<file path="src/rtl/lfsr_bist_pkg.sv">
// Shared mode encoding, next-state function and recommended maximal-length
// tap masks for the LFSR BIST engine.
package lfsr_bist_pkg;

    typedef enum logic {
        MODE_GEN  = 1'b0,
        MODE_MISR = 1'b1
    } bist_mode_e;

    localparam logic [3:0]  TAPS_W4  = 4'hC;
    localparam logic [7:0]  TAPS_W8  = 8'hB8;
    localparam logic [15:0] TAPS_W16 = 16'hB400;
    localparam logic [31:0] TAPS_W32 = 32'h8020_0003;

    // Operands are right-aligned and zero-extended; the caller keeps the low
    // WIDTH bits, which drops the bit shifted out of the register.
    function automatic logic [31:0] lfsr_next(
        input logic [31:0] q,
        input logic [31:0] taps,
        input logic [31:0] data,
        input logic        misr
    );
        logic fb;
        fb = ^(q & taps);
        lfsr_next = {q[30:0], fb} ^ (misr ? data : '0);
    endfunction

endpackage

</file>
<file path="src/rtl/lfsr_period_mon.sv">
// Step counter, period detection and all-zero lock-up detection for the
// LFSR BIST engine.
module lfsr_period_mon
    import lfsr_bist_pkg::*;
#(
    parameter int unsigned WIDTH = 4
) (
    input  logic             clk,
    input  logic             reset,
    input  logic             load,
    input  logic             en,
    input  logic             mode,
    input  logic [WIDTH-1:0] q,
    input  logic [WIDTH-1:0] nxt_raw,
    input  logic [WIDTH-1:0] act_seed,
    output logic             recover,
    output logic [WIDTH-1:0] step_cnt,
    output logic             period_done,
    output logic             lockup
);

    logic period_hit;

    assign recover    = (mode == MODE_GEN) && (q == '0);
    assign period_hit = (mode == MODE_GEN) && !recover && (nxt_raw == act_seed);

    always_ff @(posedge clk) begin
        if (reset || load) begin
            step_cnt    <= '0;
            period_done <= 1'b0;
            lockup      <= 1'b0;
        end else if (en) begin
            if (recover) begin
                step_cnt    <= '0;
                period_done <= 1'b0;
                lockup      <= 1'b1;
            end else if (period_hit) begin
                step_cnt    <= '0;
                period_done <= 1'b1;
                lockup      <= 1'b0;
            end else begin
                step_cnt    <= step_cnt + WIDTH'(1);
                period_done <= 1'b0;
                lockup      <= 1'b0;
            end
        end else begin
            period_done <= 1'b0;
            lockup      <= 1'b0;
        end
    end

endmodule

</file>
<file path="src/rtl/lfsr_bist_engine.sv">
// Fibonacci PRBS generator / MISR with runtime seed load, period detection
// and all-zero lock-up recovery.
module lfsr_bist_engine
    import lfsr_bist_pkg::*;
#(
    parameter int unsigned      WIDTH = 4,
    parameter logic [WIDTH-1:0] TAPS  = WIDTH'(4'b1100),
    parameter logic [WIDTH-1:0] SEED  = WIDTH'(1)
) (
    input  logic             clk,
    input  logic             reset,
    input  logic             en,
    input  logic             mode,
    input  logic             load,
    input  logic [WIDTH-1:0] seed_in,
    input  logic [WIDTH-1:0] data_in,
    output logic [WIDTH-1:0] q,
    output logic [WIDTH-1:0] step_cnt,
    output logic             period_done,
    output logic             lockup
);

    logic [WIDTH-1:0] act_seed;
    logic [WIDTH-1:0] nxt_raw;
    logic [WIDTH-1:0] nxt;
    logic [31:0]      nxt_full;
    logic             recover;
    logic             unused_hi;

    assign nxt_full  = lfsr_next(32'(q), 32'(TAPS), 32'(data_in), mode == MODE_MISR);
    assign nxt_raw   = nxt_full[WIDTH-1:0];
    assign unused_hi = ^nxt_full;

    // A zero active seed would re-enter lock-up, so fall back to SEED.
    assign nxt = recover ? ((act_seed != '0) ? act_seed : SEED) : nxt_raw;

    always_ff @(posedge clk) begin
        if (reset) begin
            q        <= SEED;
            act_seed <= SEED;
        end else if (load) begin
            q        <= seed_in;
            act_seed <= seed_in;
        end else if (en) begin
            q        <= nxt;
        end
    end

    lfsr_period_mon #(
        .WIDTH(WIDTH)
    ) u_mon (
        .clk        (clk),
        .reset      (reset),
        .load       (load),
        .en         (en),
        .mode       (mode),
        .q          (q),
        .nxt_raw    (nxt_raw),
        .act_seed   (act_seed),
        .recover    (recover),
        .step_cnt   (step_cnt),
        .period_done(period_done),
        .lockup     (lockup)
    );

endmodule

</file>
<file path="config.mk">
export PLATFORM = ihp-sg13g2
export DESIGN_NAME = lfsr_bist_engine
export DESIGN_NICKNAME = d
export VERILOG_FILES = /design/src/rtl/lfsr_bist_pkg.sv /design/src/rtl/lfsr_period_mon.sv /design/src/rtl/lfsr_bist_engine.sv
export SDC_FILE = /design/constraint.sdc
export NUM_CORES = 1
export LEC_CHECK = 0
export ABC_AREA = 1
export BUFFER_PORTS_ARGS = -buffer_cell sg13g2_buf_2
export CAP_MARGIN = 20
export CORE_AREA = 17 17 80 83
export CTS_CLUSTER_DIAMETER = 200
export DETAILED_ROUTE_END_ITERATION = 16
export DIE_AREA = 0 0 97 100
export PLACE_DENSITY = 0.61
export SYNTH_ARGS = -nofsm -noshare
export SYNTH_HDL_FRONTEND = slang
export SYNTH_HIERARCHICAL = 1
export SYNTH_SLANG_ARGS = --single-unit
</file>
<file path="constraint.sdc">
create_clock -name clk -period 2.27 [get_ports clk]
set_clock_uncertainty 0.1 [all_clocks]
set_input_delay 0.1135 -clock clk [delete_from_list [all_inputs] [get_ports clk]]
set_output_delay 0.1135 -clock clk [all_outputs]
set_load 0.01 [all_outputs]
</file>
# --- After elaboration in Yosys (flattened, before gate mapping) ---
# Cells that the tools add are included.
word_totals:
  ff_bits: 14
  out_inout_bits: 10
  word_cells: 30
op_classes:
  n_addsub: 1
  eq_ne: 1
  mux: 9
  n_bitwise: 3
  n_reduce_logical: 11
op_table:
  columns: ["op", "count"]
  rows:
  - ["parity 32 bit", 1]
  - ["two-way mux 4 bit", 7]
  - ["adder 4 x 1 -> 4 bit (second input constant)", 1]
  - ["equality test 4 bit", 1]
  - ["zero test 4 bit", 1]
  - ["nonzero test 4 bit", 1]
  - ["XOR 4 bit", 1]
  - ["logical AND 1 bit", 3]
  - ["OR reduction 3 bit", 1]
  - ["two-way mux 1 bit", 2]
  - ["NOT 1 bit", 2]
  - ["nonzero test 2 bit", 1]
  - ["OR reduction 2 bit", 1]
  - ["zero test 1 bit", 1]
  - ["logical OR 1 bit", 1]

# --- Longest topological paths before layout ---
# Gate-level depths: netlist of run 1.
logic_depth:
  word_depth: 7
  mapped_depth: 10

# --- Modules after synthesis ---
# The synthesis of run 1 kept the hierarchy.
by_module_without_submodules:
  columns: ["module", "n_inst", "cells_each", "area_per_inst_um2"]
  rows:
  - ["lfsr_bist_engine", 1, 69, 954.3]
  - ["lfsr_period_mon", 1, 48, 667.7]

# --- Least setup slack after synthesis of run 1 ---
# OpenSTA, ideal clock, no wires.
synth_path:
  path_kind: "register to register"
  startpoint: "register q[2]"
  endpoint: "register u_mon.step_cnt[2]"
  setup_ns: 0.118
  arrival_ns: 0.885
  setup_slack_ns: 1.167
  path_stages_with_launch: 9
  n_path_buf: 0
  synth_period_minus_slack_ns: 1.103
  path_cell_list: "dfrbpq_1 xor2_1 nand2b_1 and2_1 xor2_1 nor2_2 nand2_2 a21oi_2 nor2_1"
synth_rtl:
  columns: ["item", "line", "text"]
  rows:
  - ["from (decl)", "lfsr_bist_engine.sv:17", "output logic [WIDTH-1:0] q,"]
  - ["from (signal assigned)", "lfsr_bist_engine.sv:42", "q <= seed_in;"]
  - ["from (signal assigned)", "lfsr_bist_engine.sv:45", "q <= nxt;"]
  - ["parity 32 bit", "lfsr_bist_pkg.sv:24", "fb = ^(q & taps);"]
  - ["XOR 4 bit", "lfsr_bist_pkg.sv:25", "lfsr_next = {q[30:0], fb} ^ (misr ? data : '0);"]
  - ["named net nxt_full[0]", "lfsr_bist_engine.sv:26", "logic [31:0] nxt_full;"]
  - ["equality test 4 bit", "lfsr_period_mon.sv:25", "assign period_hit = (mode == MODE_GEN) && !recover && (nxt_raw == act_seed);"]
  - ["logical AND 1 bit", "lfsr_period_mon.sv:25", null]
  - ["two-way mux 4 bit", "lfsr_period_mon.sv:37", "end else if (period_hit) begin"]
  - ["two-way mux 4 bit", "lfsr_period_mon.sv:33", "if (recover) begin"]
  - ["to (signal assigned)", "lfsr_period_mon.sv:42", "step_cnt <= step_cnt + WIDTH'(1);"]
  - ["to (decl)", "lfsr_period_mon.sv:17", "output logic [WIDTH-1:0] step_cnt,"]
# The timed path passes the listed nets, and every way through them passes these cells.
# A chain may end at the register's enable or synchronous reset.

# --- Worst setup path in the final report of run 1 ---
# Same ends and word-level chain as after synthesis.

==> results of run 1 <==
## cell type report
cell class                 instances  area (um2)
clock buffer                       3        27.2
fill                             239        1870
inverter                          14        76.2
multi-input combinational         86         800
sequential                        14         686
tie                               14         102
timing repair buffer              24         214
## tightest hold or removal path, delay by kind of cell
kind	cells	cell delay (ns)
buffers and inverters	1	0.06
AOI/OAI and AO/OA	1	0.06
and+or+nand+nor	1	0.04
## kinds of logic after synthesis
group                     Yosys count  synth area share (%)
and+or+nand+nor                    60                  30.9
DFF                                14                  42.3
xor gates and xnor gates            9                  8.05
other                               2                 0.895
buffers and inverters              15                  7.49
AOI/OAI and AO/OA                  17                  10.4
## metal layers
metal | vias up | track usage [%] | wire length, um
Metal4 | 0 | 0 | 31
Metal1 | 441 | - | -
Metal2 | 352 | 11.9 | 1550
Metal5 | - | 0 | 0
Metal3 | 10 | 7.41 | 1330
## where the power goes
group	internal [uW]	switching, uW
Sequential	340	8.18
Combinational	34.7	42.5
Clock	26.7	49.4
Total	401	100
## cell usage after synthesis, types with 3 or more instances
cell type | n | share of area (%)
xnor2_1 | 4 | 3.6
o21ai_1 | 3 | 1.7
a21oi_1 | 10 | 5.6
nor2_2 | 5 | 3.4
inv_1 | 14 | 4.7
xor2_1 | 5 | 4.5
nand2b_1 | 4 | 2.2
nor2_1 | 6 | 2.7
dfrbpq_1 | 14 | 42
nand2_1 | 28 | 13
nand3_1 | 7 | 3.9
nor2b_1 | 4 | 2.2
## through the flow
step                setup WS (ns)  utilization, %  instances  instance area [um2]
floorplan                    1.17               -        129                 1710
global placement             1.12            49.8        152                 1880
detailed placement           1.10            49.8        152                 1880
CTS                          1.05            50.5        155                 1910
global route                0.965            50.5        155                 1910
finish                       1.06            50.5        155                 1910
## registers in the layout, summed over array words and instances, names as in the netlist
register / count
u_mon/step_cnt: 4
u_mon/period_done: 1
q: 4
act_seed: 4
u_mon/lockup: 1
## worst paths after layout
path	cells past startpoint	endpoint	startpoint	slack (ns)
worst max-delay path	8	u_mon/step_cnt[2]$_SDFFE_PP0P_	q[2]$_SDFFE_PP0P_	1.06
worst max register to register	8	u_mon/step_cnt[2]$_SDFFE_PP0P_	q[2]$_SDFFE_PP0P_	1.06
worst min register to register	2	u_mon/step_cnt[0]$_SDFFE_PP0P_	u_mon/step_cnt[0]$_SDFFE_PP0P_	0.25
worst min-delay path	3	act_seed[1]$_SDFFE_PP0P_	seed_in[1]	0.01
## cell usage in the layout (no fill, tap or decap)
master and n:
xnor2_1 4, nand3_1 7, nor2b_1 4, xor2_1 5, tiehi 14, buf_1 2
dfrbpq_1 14, nand2b_2 1, and2_1 1, nand2_1 28, nor3_1 1, o21ai_1 3
a21oi_1 10, nand2_2 1, or2_1 1, nor2_2 5, nand2b_1 4, a21oi_2 2
nor2_1 6, inv_1 14, a22oi_1 2, buf_2 25, nor4_1 1
==> impl_metrics.env, run 1 <==
export IMPL_status="completed"
export IMPL_die_w_um=97
export IMPL_well_tap_count=0
export IMPL_cts_resized=0
export IMPL_via_per_inst=5.18
export IMPL_cp_required_ns=2.24
export IMPL_cp_start_kind="register"
export IMPL_relSlewSlack_pct=92.7
export IMPL_grt_pass1_wl_um=4930
export IMPL_hold_buffers=0
export IMPL_critPathTopFamily="simple AND/OR/NAND/NOR gates"
export IMPL_drt_wirelength_per_cell_um=18.8
export IMPL_drive_gt1_share_pct=21.9
export IMPL_htreeDepth=1
export IMPL_area_growth_syn_to_layout_pct=17.4
export IMPL_cp_end_kind="register"
export IMPL_fmax_ghz=0.828
export IMPL_drt_initial_drc_count=94
export IMPL_dpl_hpwl_um=2310
export IMPL_cpPeakStageDelay_ns=0.28
export IMPL_crit_fanout=6
export IMPL_grt_max_degree=9
export IMPL_synth_seq_cells=14
export IMPL_crit_slowest_cell="dfrbpq_1"
export IMPL_synth_distinct_cells=22
export IMPL_diodes=0
export IMPL_drv_fanout=0
export IMPL_final_nets=170
export IMPL_worstPathCellList="xor2_1 -> nand2b_1 -> and2_1 -> xor2_1 -> nor2_2 -> nand2_2 -> a21oi_2 -> nor2_1"
export IMPL_worstPathArrival_ns=1.17
export IMPL_path_common_cell="xor2_1"
export IMPL_ctsRootBufferMaster="buf_2"
export IMPL_power_total_uw=502
export IMPL_power_density_nw_per_um2=263
export IMPL_cts_tree="done"
export IMPL_worst_path_buf_inv=0
export IMPL_avgSynthCellArea_um2=13.9
export IMPL_layout_min_cycle_time_ns=1.21
export IMPL_std_cell_rows=16
export IMPL_clk_pin_slew_worst_paths_ns=0.09
export IMPL_postCtsSetupBuffers=0
export IMPL_finalHoldViolCount=0
export IMPL_worstMarginPinSlew_ns=0.182
export IMPL_finalCritPeriodShare_pct=53.2
export IMPL_wl_um=2910
export IMPL_antenna_found_initial=0
export IMPL_drv_cap=0
export IMPL_ir_worst_vdd_v=0.00256
export IMPL_setup_tns_ns=0
export IMPL_finalMaxSlewViolations=0
export IMPL_grt_usage_pct=4.67
export IMPL_die_y_um=100
export IMPL_first_global_vias=837
export IMPL_io_pins=23
export IMPL_syn_cell_area_um2=1620
export IMPL_postRouteAntennaNets=0
export IMPL_gp_congestion=0.455
export IMPL_worstSetupPathType="reg -> reg"
export IMPL_fp_coreArea_um2=3770
export IMPL_rsz0062_at_grt="no"
export IMPL_insertion_delay_ns=0.18
export IMPL_globalRouteOverflowTotal=0
export IMPL_hold_path_class="in -> reg"
export IMPL_cts_made_buffers=3
export IMPL_whs_ns=0.0145
export IMPL_final_setup_viol_count=0
export IMPL_cts_sinks=14
export IMPL_ys_seq_area_share_pct=42.3
export IMPL_yosysWarnings=4
export IMPL_ys_flop_type="dfrbpq_1"
export IMPL_vias=803
export IMPL_firstDrtPassIters=4
export IMPL_power_leakage_uw=0.122
export IMPL_initial_core_util_pct=43.0
export IMPL_die_area_um2=9700
export IMPL_cts_max_path_buffers=2
export IMPL_drc=0
export IMPL_numPortBuffers=22
export IMPL_syn_inst=117
Note: power is estimated with default switching activity, not from simulation.
==> run 2, diff against run 1 <==
--- a/config.mk
+++ b/config.mk
@@ -5,14 +5,14 @@
 export SDC_FILE = /design/constraint.sdc
 export NUM_CORES = 1
 export LEC_CHECK = 0
-export ABC_AREA = 1
+export ABC_AREA = 0
 export BUFFER_PORTS_ARGS = -buffer_cell sg13g2_buf_2
 export CAP_MARGIN = 20
 export CORE_AREA = 17 17 80 83
 export CTS_CLUSTER_DIAMETER = 200
 export DETAILED_ROUTE_END_ITERATION = 16
 export DIE_AREA = 0 0 97 100
-export PLACE_DENSITY = 0.61
+export PLACE_DENSITY = 0.6
 export SYNTH_ARGS = -nofsm -noshare
 export SYNTH_HDL_FRONTEND = slang
 export SYNTH_HIERARCHICAL = 1
==> constraint.sdc (replaced) <==
create_clock -name clk -period 1.05 [get_ports clk]
set_clock_uncertainty 0.1 [all_clocks]
set_input_delay 0.0525 -clock clk [delete_from_list [all_inputs] [get_ports clk]]
set_output_delay 0.0525 -clock clk [all_outputs]
set_load 0.01 [all_outputs]
==> run 2 against run 1 <==
The flow now finishes with violations (negative setup slack). Maximum frequency down 2.0%. Routed wire length up 13%. Setup slack worse by 1.2 ns. Critical endpoint is now u_mon/step_cnt[3]$_SDFFE_PP0P_.
==> impl_metrics.env, run 2 <==
export IMPL_cts_sinks=14
export IMPL_io_pins=23
export IMPL_drv_cap=0
export IMPL_first_global_vias=905
export IMPL_cp_required_ns=1.02
export IMPL_finalMaxSlewViolations=0
export IMPL_dpl_hpwl_um=2500
export IMPL_synth_seq_cells=14
export IMPL_well_tap_count=0
export IMPL_worstSetupPathType="reg -> reg"
export IMPL_final_nets=181
export IMPL_syn_cell_area_um2=1500
export IMPL_metal2_length_um=1870
export IMPL_synth_area_leaders="dfrbpq_1 46%, nand2_1 6.8%, xnor2_1 6.8%, o21ai_1 5.5%, xor2_1 4.9%"
export IMPL_via_per_inst=5.05
export IMPL_place_ws_ns=-0.164
export IMPL_final_setup_viol_count=10
export IMPL_ir_worst_vdd_v=0.00251
export IMPL_whs_path_depth=4
export IMPL_grt_pass1_wl_um=5300
export IMPL_synth_distinct_cells=27
export IMPL_power_frac_comb_pct=19.3
export IMPL_finalCritPeriodShare_pct=117
export IMPL_drc=0
export IMPL_synth_top_area_share_pct=45.9
export IMPL_power_density_nw_per_um2=533
export IMPL_final_common_cell="buf_2"
export IMPL_power_leakage_uw=0.110
export IMPL_rrSetupSlack_ns=-0.18
export IMPL_drive_gt1_share_pct=25.7
export IMPL_violations="negative setup slack"
export IMPL_ys_seq_area_share_pct=45.9
export IMPL_grt_max_degree=9
export IMPL_insertion_delay_ns=0.19
export IMPL_worstPathArrival_ns=1.20
export IMPL_drt_initial_drc_count=70
export IMPL_die_w_um=97
export IMPL_syn_inst=95
export IMPL_cts_made_buffers=3
export IMPL_layout_setup_ws_ns=-0.182
export IMPL_switching_power_uw=236
export IMPL_switching_share_pct=20.4
export IMPL_postRouteAntennaNets=0
export IMPL_wl_metal4_um=47
export IMPL_drv_fanout=0
export IMPL_ctsRootBufferMaster="buf_2"
export IMPL_initial_core_util_pct=39.6
export IMPL_layout_min_cycle_time_ns=1.23
export IMPL_crit_fanout=3
export IMPL_dp_cells=147
export IMPL_gp_congestion=0.457
export IMPL_clk_pin_slew_worst_paths_ns=0.09
export IMPL_wl_um=3280
export IMPL_intPower_uw=922
export IMPL_rsz0062_at_grt="yes"
export IMPL_ys_flop_type="dfrbpq_1"
export IMPL_relSlewSlack_pct=94.1
export IMPL_htreeDepth=1
export IMPL_layout_common_cells="32 x buf_2, 21 x buf_1, 14 x tiehi"
export IMPL_wl_metal3_um=1360
export IMPL_fp_coreArea_um2=3770
export IMPL_numPortBuffers=22
export IMPL_setup_tns_ns=-1.29
export IMPL_status="finished with violations"
export IMPL_firstDrtPassIters=4
export IMPL_die_y_um=100
export IMPL_diodes=0
export IMPL_hold_path_class="in -> reg"
export IMPL_power_total_uw=1160
export IMPL_synth_top_area_cell="dfrbpq_1"
export IMPL_largestRegisters="act_seed: 4 flops, q: 4 flops, u_mon/step_cnt: 4 flops"
export IMPL_globalRouteOverflowTotal=0
export IMPL_stdcell_count=167
export IMPL_p_clk_share_pct=16.0
export IMPL_r2r_cells=7
export IMPL_avgSynthCellArea_um2=15.7
export IMPL_area_growth_syn_to_layout_pct=45.5
export IMPL_cp_end_kind="register"
export IMPL_whs_ns=0.0261
export IMPL_fmax_ghz=0.812
export IMPL_finalHoldViolCount=0
export IMPL_power_frac_seq_pct=64.8
export IMPL_synth_commonest_cells="14 x dfrbpq_1, 14 x nand2_1, 9 x o21ai_1"
export IMPL_std_cell_rows=16
export IMPL_cts_max_path_buffers=2
export IMPL_antenna_found_initial=0
export IMPL_drt_wirelength_per_cell_um=19.6
export IMPL_vias=844
export IMPL_cp_start_kind="register"
export IMPL_grt_usage_pct=5.11
export IMPL_yosysWarnings=4
export IMPL_worstMarginPinSlew_ns=0.148
export IMPL_cts_tree="done"
export IMPL_die_area_um2=9700
-- run 2: worst max-delay path, stage by stage (launching register included) --
cell and delay [ns]:
dfrbpq_2 0.22, xor2_1 0.11, xnor2_1 0.14, xor2_1 0.15, nor3_2 0.05, a221oi_1 0.12
buf_2 0.12, and2_1 0.09
-- run 2: layout make-up --
cell class	count	area (um2)
sequential	14	691
inverter	5	29.0
tie	14	102
clock buffer	4	34.5
multi-input combinational	72	764
timing repair buffer	58	555
fill	222	1600
-- run 2: what timing repair did --
item,4_1_cts,5_1_grt
resized for setup,2,2
setup buffers,7,2
endpoints found under the hold margin,8,0
endpoints found under the setup margin,10,10
gates cloned,0,0
hold buffers,9,0
pin swaps,6,4
-- run 2: cells by family (layout without fill, tap and decap cells) --
family	Yosys count	after routing	synth area share [%]
AND/OR/NAND/NOR	41	41	25.7
AO/OA/AOI/OAI	19	19	12.5
flip-flops	14	14	45.9
XOR/XNOR	12	12	11.7
buffers and inverters	7	67	3.28
other	2	14	0.971
-- run 2: stage by stage --
stage | util, % | cell area, um2
after detailed placement | 51.0 | 1930
after global placement | 51.0 | 1930
final | 57.6 | 2180
after CTS | 57.3 | 2160
after floorplan | - | 1590
after global routing | 57.6 | 2180
-- run 2: power groups by stage --
stage / sequential [uW] / clock (uW) / combinational, uW
2_1_floorplan: 772 / 0 / 98.6
3_3_place_gp: 767 / 0 / 184
3_5_place_dp: 768 / 0 / 184
4_1_cts: 750 / 193 / 219
5_1_grt: 751 / 211 / 249
6_report: 751 / 185 / 223
-- run 2: path summary, 6_finish.rpt --
| check | from | to |
|---|---|---|
| setup reg to reg | q[2]$_SDFFE_PP0P_ | u_mon/step_cnt[3]$_SDFFE_PP0P_ |
| hold reg to reg | act_seed[0]$_SDFFE_PP1P_ | act_seed[0]$_SDFFE_PP1P_ |
| setup / recovery | q[2]$_SDFFE_PP0P_ | u_mon/step_cnt[3]$_SDFFE_PP0P_ |
| hold / removal | reset | u_mon/step_cnt[0]$_SDFFE_PP0P_ |
-- run 2: metal layers --
metal | track usage (%) | part of all wire (%)
Metal2 | 13.7 | 57
Metal3 | 7.63 | 42
Metal4 | 0 | 1.4
Metal5 | 0 | 0
==> run 3, diff against run 2 <==
--- a/config.mk
+++ b/config.mk
@@ -13,6 +13,7 @@
 export DETAILED_ROUTE_END_ITERATION = 16
 export DIE_AREA = 0 0 97 100
 export PLACE_DENSITY = 0.6
+export REMOVE_ABC_BUFFERS = 1
 export SYNTH_ARGS = -nofsm -noshare
 export SYNTH_HDL_FRONTEND = slang
 export SYNTH_HIERARCHICAL = 1
==> run 3 against run 2 <==
The run still ends with negative setup slack unresolved. Worst hold slack got worse by 0.0083 ns. Routed wire length is 9.1% lower. First-iteration DRC count fell by 44%. Register-to-register slack gained 0.04 ns. Cell count fell by 3.6%. Die area unchanged. Critical path type unchanged. Critical endpoint is now u_mon/step_cnt[1]$_SDFFE_PP0P_. Global-route usage down 0.37 points. Via count fell by 5.0%.
==> impl_metrics.env, run 3 (same netlist as run 2, synthesis figures left out) <==
export IMPL_die_y_um=100
export IMPL_via_per_inst=4.98
export IMPL_drt_wirelength_per_cell_um=18.5
export IMPL_setup_tns_ns=-1.17
export IMPL_ctsRootBufferMaster="buf_2"
export IMPL_numPortBuffers=22
export IMPL_cpPeakStageDelay_ns=0.21
export IMPL_layout_setup_ws_ns=-0.146
export IMPL_ir_worst_vdd_v=0.00530
export IMPL_antenna_found_initial=0
export IMPL_path_common_cell="xor2_1"
export IMPL_htreeDepth=1
export IMPL_worst_path_buf_inv=0
export IMPL_final_nets=176
export IMPL_die_w_um=97
export IMPL_fmax_ghz=0.836
export IMPL_final_common_cell="buf_2"
export IMPL_postRouteAntennaNets=0
export IMPL_worstMarginPinSlew_ns=0.194
export IMPL_worstSetupPathType="reg -> reg"
export IMPL_area_growth_syn_to_layout_pct=39.1
export IMPL_final_setup_viol_count=10
export IMPL_wl_um=2980
export IMPL_well_tap_count=0
export IMPL_finalMaxSlewViolations=0
export IMPL_crit_fanout=3
export IMPL_cts_max_path_buffers=2
export IMPL_first_global_vias=865
export IMPL_rsz0062_at_grt="yes"
export IMPL_dpl_hpwl_um=2470
export IMPL_rrSetupSlack_ns=-0.15
export IMPL_relSlewSlack_pct=92.3
export IMPL_critPathTopFamily="XOR/XNOR gates"
export IMPL_worstPathArrival_ns=1.16
export IMPL_placed_cell_area_um2=1910
export IMPL_largestRegisters="act_seed: 4 flops, q: 4 flops, u_mon/step_cnt: 4 flops"
export IMPL_fp_coreArea_um2=3770
export IMPL_initial_core_util_pct=39.6
export IMPL_worst_path_stages=6
export IMPL_finalCritPeriodShare_pct=114
export IMPL_whs_path_depth=3
export IMPL_dp_cells=147
export IMPL_cts_tree="done"
export IMPL_drv_cap=0
export IMPL_grt_usage_pct=4.75
export IMPL_firstDrtPassIters=4
export IMPL_intPower_uw=905
export IMPL_power_leakage_uw=0.116
export IMPL_violations="negative setup slack"
export IMPL_globalRouteOverflowTotal=0
export IMPL_diodes=0
export IMPL_worstPathCellList="xor2_1 -> xnor2_1 -> xor2_1 -> nor3_2 -> a221oi_1 -> and2_1"
export IMPL_cp_end_kind="register"
export IMPL_finalHoldViolCount=0
export IMPL_status="finished with violations"
export IMPL_drc=0
export IMPL_layout_common_cells="28 x buf_2, 22 x buf_1, 14 x nand2_1, 14 x tiehi, 13 x dfrbpq_1"
export IMPL_fillCellCount=218
export IMPL_vias=802
export IMPL_die_area_um2=9700
export IMPL_cp_required_ns=1.01
export IMPL_switching_share_pct=19.3
export IMPL_gp_congestion=0.485
export IMPL_drt_initial_drc_count=39
export IMPL_clk_pin_slew_worst_paths_ns=0.08
export IMPL_io_pins=23
export IMPL_grt_max_degree=9
export IMPL_power_frac_seq_pct=67.0
export IMPL_stdcell_count=161
export IMPL_power_density_nw_per_um2=539
export IMPL_drive_gt1_share_pct=21.7
export IMPL_switching_power_uw=216
export IMPL_insertion_delay_ns=0.17
export IMPL_p_clk_share_pct=14.2
export IMPL_cp_start_kind="register"
export IMPL_whs_ns=0.0178
export IMPL_place_ws_ns=-0.148
export IMPL_hold_path_class="in -> reg"
export IMPL_design_area_um2=2080
export IMPL_cts_sinks=14
export IMPL_std_cell_rows=16
export IMPL_cts_made_buffers=3
export IMPL_r2r_cells=6
export IMPL_layout_min_cycle_time_ns=1.20
export IMPL_power_frac_comb_pct=18.8
export IMPL_crit_slowest_cell="dfrbpq_1"
export IMPL_grt_pass1_wl_um=4980
export IMPL_drv_fanout=0
==> run 3: worst min-delay path, delay by kind of cell <==
family,cells,cell delay [ns]
buffers and inverters,2,0.16
AND/OR/NAND/NOR,1,0.06
==> run 3: final timing paths <==
| kind | start | to |
|---|---|---|
| worst min register to register | act_seed[0]$_SDFFE_PP1P_ | act_seed[0]$_SDFFE_PP1P_ |
| worst min-delay path | en | u_mon/period_done$_SDFF_PP0_ |
| worst max register to register | q[3]$_SDFFE_PP0P_ | u_mon/step_cnt[1]$_SDFFE_PP0P_ |
| worst max-delay path | q[3]$_SDFFE_PP0P_ | u_mon/step_cnt[1]$_SDFFE_PP0P_ |
==> run 3: what timing repair did <==
| action | CTS | global route |
|---|---|---|
| resized for setup | 3 | 1 |
| pin swaps | 8 | 5 |
| setup buffers | 3 | 3 |
| hold endpoints to repair | 6 | 0 |
| hold buffers | 6 | 0 |
| endpoints found under the setup margin | 10 | 10 |
==> run 3: routing by layer <==
layer	vias to the layer above	routed length (um)	global-route usage, %
Metal2	337	1590	12.5
Metal1	453	-	-
Metal4	0	73	0
Metal3	12	1320	7.25
Metal5	-	0	0
==> run 3: through the flow <==
step	utilization [%]	total power, uW
final	55.1	1120
after global routing	55.1	1170
after CTS	54.5	1120
after detailed placement	50.6	947
after global placement	50.6	944
after floorplan	-	860
==> run 3: layout make-up <==
| class | instances | area, um2 | area share, % |
|---|---|---|---|
| clock buffers | 3 | 27.2 | 1.31 |
| inverters | 5 | 29.0 | 1.40 |
| multi-input cells | 72 | 749 | 36.0 |
| flip-flops and latches | 14 | 688 | 33.1 |
| tie cells | 14 | 102 | 4.89 |
| repair buffers | 53 | 484 | 23.3 |
==> run 3: power by group through the flow <==
stage / sequential, uW / combinational (uW) / clock, uW
4_1_cts: 750 / 199 / 169
5_1_grt: 750 / 236 / 189
3_3_place_gp: 765 / 179 / 0
6_report: 751 / 211 / 159
2_1_floorplan: 769 / 91.7 / 0
3_5_place_dp: 766 / 181 / 0
